==> src/rtl/fifo_pkg.sv <==
// Shared FIFO defaults and Gray-code helpers used by both pointer domains.
// Helpers work on a 32-bit vector; callers zero-extend and truncate to pointer width.
package fifo_pkg;

  localparam int PTR_WIDTH_DEF  = 3;
  localparam int DEPTH_DEF      = 8;
  localparam int DATA_WIDTH_DEF = 8;
  localparam int GRAY_W         = 32;

  function automatic logic [GRAY_W-1:0] bin2gray(input logic [GRAY_W-1:0] b);
    return b ^ (b >> 1);
  endfunction

  // Zero upper bits stay zero, so truncating the result gives the narrow conversion.
  function automatic logic [GRAY_W-1:0] gray2bin(input logic [GRAY_W-1:0] g);
    logic [GRAY_W-1:0] b;
    b[GRAY_W-1] = g[GRAY_W-1];
    for (int i = GRAY_W - 2; i >= 0; i--) begin
      b[i] = b[i+1] ^ g[i];
    end
    return b;
  endfunction

endpackage

==> src/rtl/sync_2ff.sv <==
// Two-flop synchronizer for Gray-coded pointers crossing into the local clock domain.
module sync_2ff #(
  parameter int WIDTH = 4
) (
  input  logic             rclk,
  input  logic             rrst_n,
  input  logic [WIDTH-1:0] d,
  output logic [WIDTH-1:0] q
);

  logic [WIDTH-1:0] meta;

  always_ff @(posedge rclk or negedge rrst_n) begin
    if (!rrst_n) begin
      meta <= '0;
      q    <= '0;
    end else begin
      meta <= d;
      q    <= meta;
    end
  end

endmodule

==> src/rtl/fifo_rd_port.sv <==
// Read side of an async FIFO: pointer sync, empty/count flags and a one-word
// registered valid/ready output stage that sustains one word per rclk.
module fifo_rd_port
  import fifo_pkg::*;
#(
  parameter int PTR_WIDTH  = PTR_WIDTH_DEF,
  parameter int DEPTH      = DEPTH_DEF,
  parameter int DATA_WIDTH = DATA_WIDTH_DEF
) (
  input  logic                  rclk,
  input  logic                  rrst_n,
  input  logic [PTR_WIDTH:0]    wptr_gray,
  input  logic [DATA_WIDTH-1:0] rdata_mem,
  output logic [PTR_WIDTH-1:0]  raddr,
  output logic [PTR_WIDTH:0]    rptr_gray,
  output logic                  empty,
  output logic [PTR_WIDTH:0]    rcount,
  output logic                  m_valid,
  input  logic                  m_ready,
  output logic [DATA_WIDTH-1:0] m_data
);

  typedef logic [PTR_WIDTH:0] ptr_t;

  if (DEPTH != (1 << PTR_WIDTH)) begin : g_bad_depth
    $error("fifo_rd_port: DEPTH must equal 2**PTR_WIDTH");
  end
  if (PTR_WIDTH + 1 > GRAY_W) begin : g_bad_width
    $error("fifo_rd_port: pointer wider than Gray helper width");
  end

  ptr_t wq2_gray;
  ptr_t rbin;
  ptr_t rbin_next;
  ptr_t rgray_next;
  ptr_t wq2_bin;
  ptr_t rcount_next;
  logic pop;

  sync_2ff #(.WIDTH(PTR_WIDTH + 1)) u_sync_wptr (
    .rclk   (rclk),
    .rrst_n (rrst_n),
    .d      (wptr_gray),
    .q      (wq2_gray)
  );

  // Pop refills the output register whenever it is free or being drained this cycle.
  always_comb begin
    pop         = !empty && (!m_valid || m_ready);
    rbin_next   = rbin + ptr_t'(pop);
    rgray_next  = ptr_t'(bin2gray(GRAY_W'(rbin_next)));
    wq2_bin     = ptr_t'(gray2bin(GRAY_W'(wq2_gray)));
    rcount_next = wq2_bin - rbin_next;
  end

  assign raddr = rbin[PTR_WIDTH-1:0];

  always_ff @(posedge rclk or negedge rrst_n) begin
    if (!rrst_n) begin
      rbin      <= '0;
      rptr_gray <= '0;
      empty     <= 1'b1;
      rcount    <= '0;
    end else begin
      rbin      <= rbin_next;
      rptr_gray <= rgray_next;
      empty     <= (rgray_next == wq2_gray);
      rcount    <= rcount_next;
    end
  end

  always_ff @(posedge rclk or negedge rrst_n) begin
    if (!rrst_n) begin
      m_valid <= 1'b0;
      m_data  <= '0;
    end else if (pop) begin
      m_valid <= 1'b1;
      m_data  <= rdata_mem;
    end else if (m_ready) begin
      m_valid <= 1'b0;
    end
  end

endmodule
==> config.mk <==
export PLATFORM = ihp-sg13g2
export DESIGN_NAME = fifo_rd_port
export DESIGN_NICKNAME = d
export VERILOG_FILES = /design/src/rtl/fifo_pkg.sv /design/src/rtl/sync_2ff.sv /design/src/rtl/fifo_rd_port.sv
export SDC_FILE = /design/constraint.sdc
export NUM_CORES = 1
export LEC_CHECK = 0
export BUFFER_PORTS_ARGS = -buffer_cell sg13g2_buf_2
export CAP_MARGIN = 15
export CORE_ASPECT_RATIO = 1.1
export CORE_MARGIN = 18
export CORE_UTILIZATION = 42
export DETAILED_ROUTE_END_ITERATION = 16
export GPL_ROUTABILITY_DRIVEN = 1
export PLACE_DENSITY = 0.77
export SLEW_MARGIN = 20
export SYNTH_ARGS = -nofsm -noshare
export SYNTH_HDL_FRONTEND = slang
export SYNTH_SLANG_ARGS = --single-unit
==> constraint.sdc <==
create_clock -name rclk -period 1.4 [get_ports rclk]
set_input_delay 0.14 -clock rclk [delete_from_list [all_inputs] [get_ports rclk]]
set_output_delay 0.14 -clock rclk [all_outputs]
set_load 0.01 [all_outputs]
==> results of run 1 <==
## cell families (layout without fill, tap and decap cells)
group / Yosys count / count (layout) / synth area share [%]
AOI/OAI and AO/OA: 15 / 15 / 5.72
muxes: 13 / 13 / 9.61
buffers and inverters: 14 / 72 / 7.29
and+or+nand+nor: 43 / 43 / 15.3
DFF: 29 / 29 / 53.3
xor gates and xnor gates: 16 / 16 / 8.72
## sequential cells by signal, summed over array words and instances, names as in the netlist
name	flops
m_data	8
rbin	4
empty	1
rptr_gray	3
u_sync_wptr.meta	4
u_sync_wptr.q	4
m_valid	1
rcount	4
## metrics by stage
stage | total power, mW | utilization, % | hold WS [ns] | instance area, sq um
global placement | 2.66 | 49.0 | 0.184 | 2930
detailed placement | 2.72 | 49.0 | 0.184 | 2930
CTS | 3.18 | 51.4 | 0.000665 | 3080
finish | 3.19 | 53.0 | 0.112 | 3170
global route | 3.37 | 53.0 | 0.0884 | 3170
floorplan | 2.44 | - | 0.172 | 2660
## area by class of cell
class / instances / area (sq um) / area share (%)
timing repair buffer: 52 / 479 / 15.1
clock inverter: 3 / 16.3 / 0.515
clock buffer: 9 / 131 / 4.12
multi-input combinational: 87 / 1050 / 33.2
inverter: 8 / 68.9 / 2.18
sequential: 29 / 1420 / 44.8
## critical path, stage by stage, from the launching register on
cell and delay, ns:
dfrbpq_1 0.29, inv_4 0.08, nor4_2 0.21, xnor2_1 0.18, inv_2 0.05, mux2_1 0.11
a221oi_1 0.16, or3_1 0.12
## what timing repair did
action,in CTS,in global routing
hold endpoints to repair,0,4
endpoints found under the setup margin,0,2
hold buffers,0,4
setup buffers,0,3
resized for setup,0,2
## per-layer routing
layer,up-vias,part of all wire (%),GRT usage [%]
Metal1,590,-,-
Metal2,523,57,15.1
Metal3,50,38,7.17
Metal4,0,4.7,0.145
Metal5,-,0,0
## power breakdown
group	switching [mW]	internal (mW)
clock network	0.199	0.241
logic	0.583	0.540
registers	0.122	1.50
## cell usage after synthesis, types with 2 or more instances
master,instances
nand2b_1,3
mux2_1,12
a21oi_1,6
or2_1,2
a22oi_1,4
nand3_1,8
buf_8,2
dfrbpq_1,29
inv_4,2
xnor2_1,13
xor2_1,3
o21ai_1,3
inv_1,4
buf_2,2
nand2_1,7
nor3_1,3
nor2_1,9
or3_1,2
nor4_2,2
nand4_1,5
## worst max path at each step
stage	slack [ns]	depth (start not counted)	endpoint	from
4_1_cts	0.05	6	rcount[3]	u_sync_wptr.q[3]
2_1_floorplan	0.17	8	empty	rbin[1]
3_5_place_dp	0.06	6	rcount[3]	u_sync_wptr.q[3]
5_1_grt	0.03	6	rcount[3]	u_sync_wptr.q[3]
3_3_place_gp	0.1	6	rcount[3]	u_sync_wptr.q[3]
6_report	0.07	7	empty	rbin[0]
==> results_dict.tcl, run 1 <==
set metrics [dict create \
    drive_gt1_share_pct 28.2 \
    crit_arrival_ns 1.42 \
    r2r.worst_path.cells 7 \
    layout_commonest_cell "buf_2" \
    diodes 0 \
    synth_area_leader_cell "dfrbpq_1" \
    ys_seq_elements 29 \
    ys_top_cells_by_area "dfrbpq_1 (53%), mux2_1 (8.2%), xnor2_1 (7.1%), nand3_1 (2.7%), nor2_1 (2.5%)" \
    cp_max_fo 8 \
    cts_tree "done" \
    status "completed" \
    ys_seq_area_share_pct 53.3 \
    r2r_slack_ns 0.07 \
    root_buffer "buf_4" \
    tap_cells 0 \
    fin_worst_skew_ns 0.00489 \
    hold_viol 0 \
    antenna_found_initial 0 \
    track_usage_pct 5.33 \
    finalNonFillerCells 188 \
    postRouteAntennaNets 0 \
    dp.cells 169 \
    grt_pass1_vias 1131 \
    yosysTopAreaCellShare_pct 53.3 \
    path_clk_slew_ns 0.04 \
    die_x_um 112 \
    yosys_most_used_dff "dfrbpq_1" \
    grt_max_degree 9 \
    cellPowerDensity_mw_per_mm2 1010 \
    syn_inst 130 \
    fillCellCount 339 \
    end_kind "register" \
    hpwl_mm 3.59 \
    hold_depth 2 \
    dr.pass1.iters 4 \
    synth.distinct_cells 29 \
    worst_skew_pair.late_latency_ns 0.22 \
    hold_start "rdata_mem[2]" \
    maxCapViolCount 0 \
    cts_buffers 9 \
    metal3_length_mm 1.83 \
    htreeDepth 3 \
    synth_area_sq_mm 0.00266 \
    wl_per_cell_um 25.6 \
    synth_fp_nets 145 \
    leakage_nw 195 \
    wl_metal2_mm 2.75 \
    fin_nets 202 \
    setup_ws_ns 0.0733 \
    synth_warnings 1 \
    fp-row-count 21 \
    hp-class "in -> reg" \
    portBuffers 35 \
    dieHeight_um 120 \
    period_minus_slack_ns 1.33 \
    dp_slack_ns 0.0588 \
    maxSlewHeadroom_pct 89.4 \
    required_ns 1.50 \
    timing.rr.start "rbin[0]" \
    fmax_mhz 754 \
    route.detailed.drc 0 \
    rsz0062_at_grt "no" \
    cts.sinks 29 \
    layout_common_cells "buf_2 (36), dfrbpq_1 (29), xnor2_1 (13)" \
    die_area_sq_mm 0.0134 \
    syn2layout_area_growth_pct 18.9 \
    r2r_end "empty" \
    vias 1163 \
    grt_pass1_wl_mm 7.39 \
    drt_wl_total_mm 4.81 \
    first_iter_violations 61 \
    avgSynthCellArea_sq_um 20.5 \
    grt-ovfl-total 0 \
    ios 36 \
    wl_metal4_um 227 \
    period_share_pct 94.8 \
    vias_per_cell 6.19 \
    setup_viol 0 \
    start_util_pct 44.5 \
    min_to "m_data[2]" \
    drv_fanout 0 \
    clockBufferDepth 2 \
    gp_congestion 0.480 \
    finalSetupTns_ns 0 \
    max-vdd-ir-drop_uv 7180 \
    slew_viol_final 0 \
    core-area_sq_mm 0.00598 \
    start_kind "register" \
    critical_path_class "reg -> reg" \
    tightest_slew_ns 0.267 \
]
Power figures use the tool's default switching activity.
==> run 2: changes to the inputs <==
Clock period 1.4 ns to 1.5 ns, I/O delays scaled along.
==> results_dict.tcl, run 2 (same netlist as run 1, synthesis figures left out) <==
set metrics [dict create \
    max_flop_register "m_data" \
    cts_tree "done" \
    post_cts_resized 0 \
    die_x_um 112 \
    crit_chain "xnor2_1, mux2_1, nand4_1, nand2_1, o21ai_1, nor4_2" \
    fin_nets 198 \
    path_clk_slew_ns 0.03 \
    wl_per_cell_um 24.8 \
    required_ns 1.57 \
    core-area_sq_mm 0.00598 \
    tap_cells 0 \
    max-vdd-ir-drop_uv 4380 \
    rsz0062_at_grt "no" \
    vias_per_cell 6.11 \
    grt-ovfl-total 0 \
    postRouteAntennaNets 0 \
    die_area_sq_mm 0.0134 \
    route.detailed.drc 0 \
    drt_wl_total_mm 4.56 \
    start_util_pct 44.5 \
    layout_commonest_cell "buf_2" \
    cts.sinks 29 \
    worst_skew_pair.late_latency_ns 0.21 \
    cellPowerDensity_mw_per_mm2 941 \
    period_minus_slack_ns 1.41 \
    gp_congestion 0.473 \
    period_share_pct 94.0 \
    grt_pass1_wl_mm 7.24 \
    vias 1125 \
    final_area_sq_mm 0.00312 \
    maxCapViolCount 0 \
    fmax_mhz 709 \
    cp_max_fo 8 \
    hp-class "in -> reg" \
    start_kind "register" \
    htreeDepth 3 \
    syn2layout_area_growth_pct 17.3 \
    largest_reg_flops 8 \
    first_iter_violations 69 \
    finalSetupTns_ns 0 \
    dr.pass1.iters 4 \
    tightest_slew_ns 0.247 \
    hpwl_mm 3.42 \
    cts_buffers 9 \
    diodes 0 \
    placed_cell_area_sq_mm 0.00292 \
    critical_path_class "reg -> reg" \
    max_stage_delay_ns 0.27 \
    antenna_found_initial 0 \
    layout_common_cells "buf_2 (35), dfrbpq_1 (29), xnor2_1 (13)" \
    drive_gt1_share_pct 27.7 \
    portBuffers 35 \
    slew_viol_final 0 \
    fp-row-count 21 \
    clockBufferDepth 2 \
    fillCellCount 330 \
    status "completed" \
    root_buffer "buf_4" \
    grt_pass1_vias 1122 \
    crit_arrival_ns 1.48 \
    hold_viol 0 \
    dieHeight_um 120 \
    ios 36 \
    fin_worst_skew_ns 0.00540 \
    drv_fanout 0 \
    setup_viol 0 \
    maxSlewHeadroom_pct 90.1 \
    slowest_stage "dfrbpq_1" \
    end_kind "register" \
    track_usage_pct 5.12 \
    grt_max_degree 9 \
    leakage_nw 199 \
]
## run 2: cell count changes in the layout (fill, tap and decap cells not counted), sizes merged
cell	delta
dlygate4sd3	-1
buf	-3
## run 2: worst paths after layout
kind                       cells after the start                start                   to  slack [ns]
min in group asynchronous                      1               rrst_n     u_sync_wptr.q[2]        0.17
min                                            1         wptr_gray[0]  u_sync_wptr.meta[0]        0.02
max                                            6     u_sync_wptr.q[3]            rcount[3]        0.09
max in group asynchronous                      2               rrst_n         rptr_gray[0]        1.02
min reg2reg                                    0  u_sync_wptr.meta[2]     u_sync_wptr.q[2]        0.19
max reg2reg                                    6     u_sync_wptr.q[3]            rcount[3]        0.09
## run 2: timing repair
| item | in CTS | in global routing |
|---|---|---|
| setup buffers | 0 | 1 |
| setup endpoints to repair | 0 | 1 |
| hold endpoints to repair | 0 | 3 |
| hold buffers | 0 | 3 |
## run 2: cell type report
class                           count  area [sq um]  area share (%)
Sequential cell                    29          1420            45.5
Multi-Input combinational cell     87          1050            33.6
Timing Repair Buffer               48           439            14.1
Clock buffer                        9           131            4.18
Inverter                            8          68.9            2.21
Clock inverter                      3          16.3           0.523
## run 2: metrics by stage
step / cells / power [mW] / utilization (%) / setup slack, ns / hold WS (ns)
6_report: 184 / 2.94 / 52.2 / 0.0904 / 0.0232
2_1_floorplan: 130 / 2.28 / - / 0.271 / 0.182
3_3_place_gp: 168 / 2.49 / 48.8 / 0.186 / 0.185
5_1_grt: 184 / 3.10 / 52.2 / 0.0306 / 0.000451
4_1_cts: 180 / 2.95 / 51.3 / 0.104 / 0.0110
3_5_place_dp: 168 / 2.53 / 48.8 / 0.130 / 0.184
## run 2: critical path, delay by kind of cell (launching register included)
family / cells / cell delay [ns]
AOI/OAI and AO/OA: 1 / 0.11
DFF: 1 / 0.27
xor gates and xnor gates: 1 / 0.20
muxes: 1 / 0.16
and+or+nand+nor: 3 / 0.54
## run 2: power breakdown
part           internal [mW]  switching (mW)
Clock                  0.225           0.178
Sequential              1.40           0.109
Combinational          0.495           0.531
## run 2: per-layer routing
metal	routed length (um)	vias up	global-route usage [%]
Metal1	-	581	-
Metal2	2700	518	14.6
Metal3	1750	26	6.46
Metal4	109	0	0.544
Metal5	0	-	0
==> run 3: changes to the inputs <==
Settings changed: CELL_PAD_IN_SITES_DETAIL_PLACEMENT set to 0, CELL_PAD_IN_SITES_GLOBAL_PLACEMENT set to 2, CORE_UTILIZATION 42 to 37, PLACE_DENSITY 0.77 to 0.92.
==> results_dict.tcl, run 3 (same netlist as run 1, synthesis figures left out) <==
set metrics [dict create \
    setup_ws_ns 0.147 \
    startpoint "rbin[0]" \
    clockBufferDepth 2 \
    core-area_sq_mm 0.00701 \
    wl_per_cell_um 24.3 \
    gp_congestion 0.571 \
    required_ns 1.60 \
    period_minus_slack_ns 1.35 \
    min_to "m_data[5]" \
    p_clk_share_pct 14.0 \
    r2r.worst_path.cells 7 \
    start_util_pct 38.0 \
    layout_common_cells "buf_2 (35), dfrbpq_1 (29), xnor2_1 (13)" \
    start_kind "register" \
    hold_start "rdata_mem[5]" \
    grt_max_degree 9 \
    path_delay_family "simple AND/OR/NAND/NOR gates" \
    status "completed" \
    swShare_pct 27.6 \
    largest_reg_flops 8 \
    root_buffer "buf_4" \
    tap_cells 0 \
    tightest_slew_ns 0.248 \
    die_area_sq_mm 0.0146 \
    grt_pass1_vias 1188 \
    max_flop_register "m_data" \
    end_kind "register" \
    slew_viol_final 0 \
    r2r_slack_ns 0.15 \
    hp-class "in -> reg" \
    cts_buffers 9 \
    fillCellCount 436 \
    crit_arrival_ns 1.46 \
    ff_latch_area_sq_mm 0.00142 \
    p_comb_share_pct 34.4 \
    rsz0062_at_grt "no" \
    max_stage_delay_ns 0.29 \
    ios 36 \
    vias 1111 \
    timing.rr.start "rbin[0]" \
    r2r_end "empty" \
    internal_power_mw 2.12 \
    dr.pass1.iters 4 \
    grt-ovfl-total 0 \
    maxSlewHeadroom_pct 90.1 \
    worst_skew_pair.late_latency_ns 0.22 \
    fin_worst_skew_ns 0.00833 \
    drive_gt1_share_pct 27.6 \
    leakage_nw 257 \
    path_clk_slew_ns 0.04 \
    route.detailed.drc 0 \
    die_x_um 117 \
    track_usage_pct 4.67 \
    postRouteAntennaNets 0 \
    drt_wl_total_mm 4.50 \
    drv_fanout 0 \
    finalSetupTns_ns 0 \
    max-vdd-ir-drop_uv 6060 \
    critical_path_class "reg -> reg" \
    crit_chain "inv_4, nor4_2, xnor2_1, inv_2, mux2_1, a221oi_1, or3_1" \
    setup_viol 0 \
    dp_slack_ns 0.148 \
    hold_depth 2 \
    fin_nets 199 \
    fin_util_pct 44.8 \
    cts_setup_buffers 0 \
    htreeDepth 3 \
    cts_tree "done" \
    cp_max_fo 8 \
    switchingPower_mw 0.805 \
    syn2layout_area_growth_pct 17.9 \
    cts.sinks 29 \
    diodes 0 \
    p_seq_share_pct 51.6 \
    crit_buf_inv 2 \
    vias_per_cell 6.01 \
    multi_input_area_sq_mm 0.00105 \
    maxCapViolCount 0 \
    power_mw 2.92 \
    dieHeight_um 125 \
    hold_viol 0 \
    first_iter_violations 97 \
    layout_commonest_cell "buf_2" \
    fp-row-count 23 \
    antenna_found_initial 0 \
    fmax_mhz 739 \
    period_share_pct 90.2 \
    grt_pass1_wl_mm 7.17 \
    portBuffers 35 \
    hpwl_mm 3.48 \
    cellPowerDensity_mw_per_mm2 931 \
    slowest_stage "dfrbpq_1" \
]
==> run 3: how the worst max path moves through the flow <==
stage	to	slack [ns]	cells past startpoint
after global routing	empty	0.006	7
final	empty	0.15	7
after detailed placement	empty	0.15	7
after CTS	empty	0.14	7
after floorplan	empty	0.27	8
after global placement	empty	0.09	7
==> run 3: stage by stage <==
stage	std cells	area (sq um)	hold WS, ns
floorplan	130	2660	0.182
global placement	169	2930	0.184
detailed placement	169	2930	0.184
CTS	181	3080	0.00852
global route	185	3140	0.101
finish	185	3140	0.122
==> run 3: cell type report <==
cell class / count / area share (%)
Sequential cell: 29 / 45.2
Clock buffer: 9 / 4.16
Multi-Input combinational cell: 87 / 33.4
Clock inverter: 3 / 0.520
Inverter: 8 / 2.20
Timing Repair Buffer: 49 / 14.5
==> run 3: power groups by stage <==
stage / sequential, mW / combinational [mW] / clock [mW]
2_1_floorplan: 1.55 / 0.732 / 0
3_3_place_gp: 1.52 / 0.996 / 0
5_1_grt: 1.53 / 1.11 / 0.456
6_report: 1.51 / 1.00 / 0.409
3_5_place_dp: 1.52 / 1.01 / 0
4_1_cts: 1.51 / 1.01 / 0.422
==> run 3: what timing repair did <==
item | CTS | global route
resized for setup | 0 | 0
hold buffers | 0 | 4
endpoints found under the hold margin | 0 | 4
endpoints found under the setup margin | 0 | 1
==> run 3: routing by layer <==
metal   wire length, um  vias up  share of wire (%)  global-route usage [%]
Metal3             2210       23                 49                    7.93
Metal4               73        0                1.6                  0.0657
Metal1                -      587                  -                       -
Metal2             2220      501                 49                    11.1
Metal5                0        -                  0                       0
==> run 3: worst reg2reg max path, stage by stage (launching register included) <==
cell and delay, ns:
dfrbpq_1 0.29, inv_4 0.08, nor4_2 0.21, xnor2_1 0.22, inv_2 0.05, mux2_1 0.13, a221oi_1 0.15, or3_1 0.12
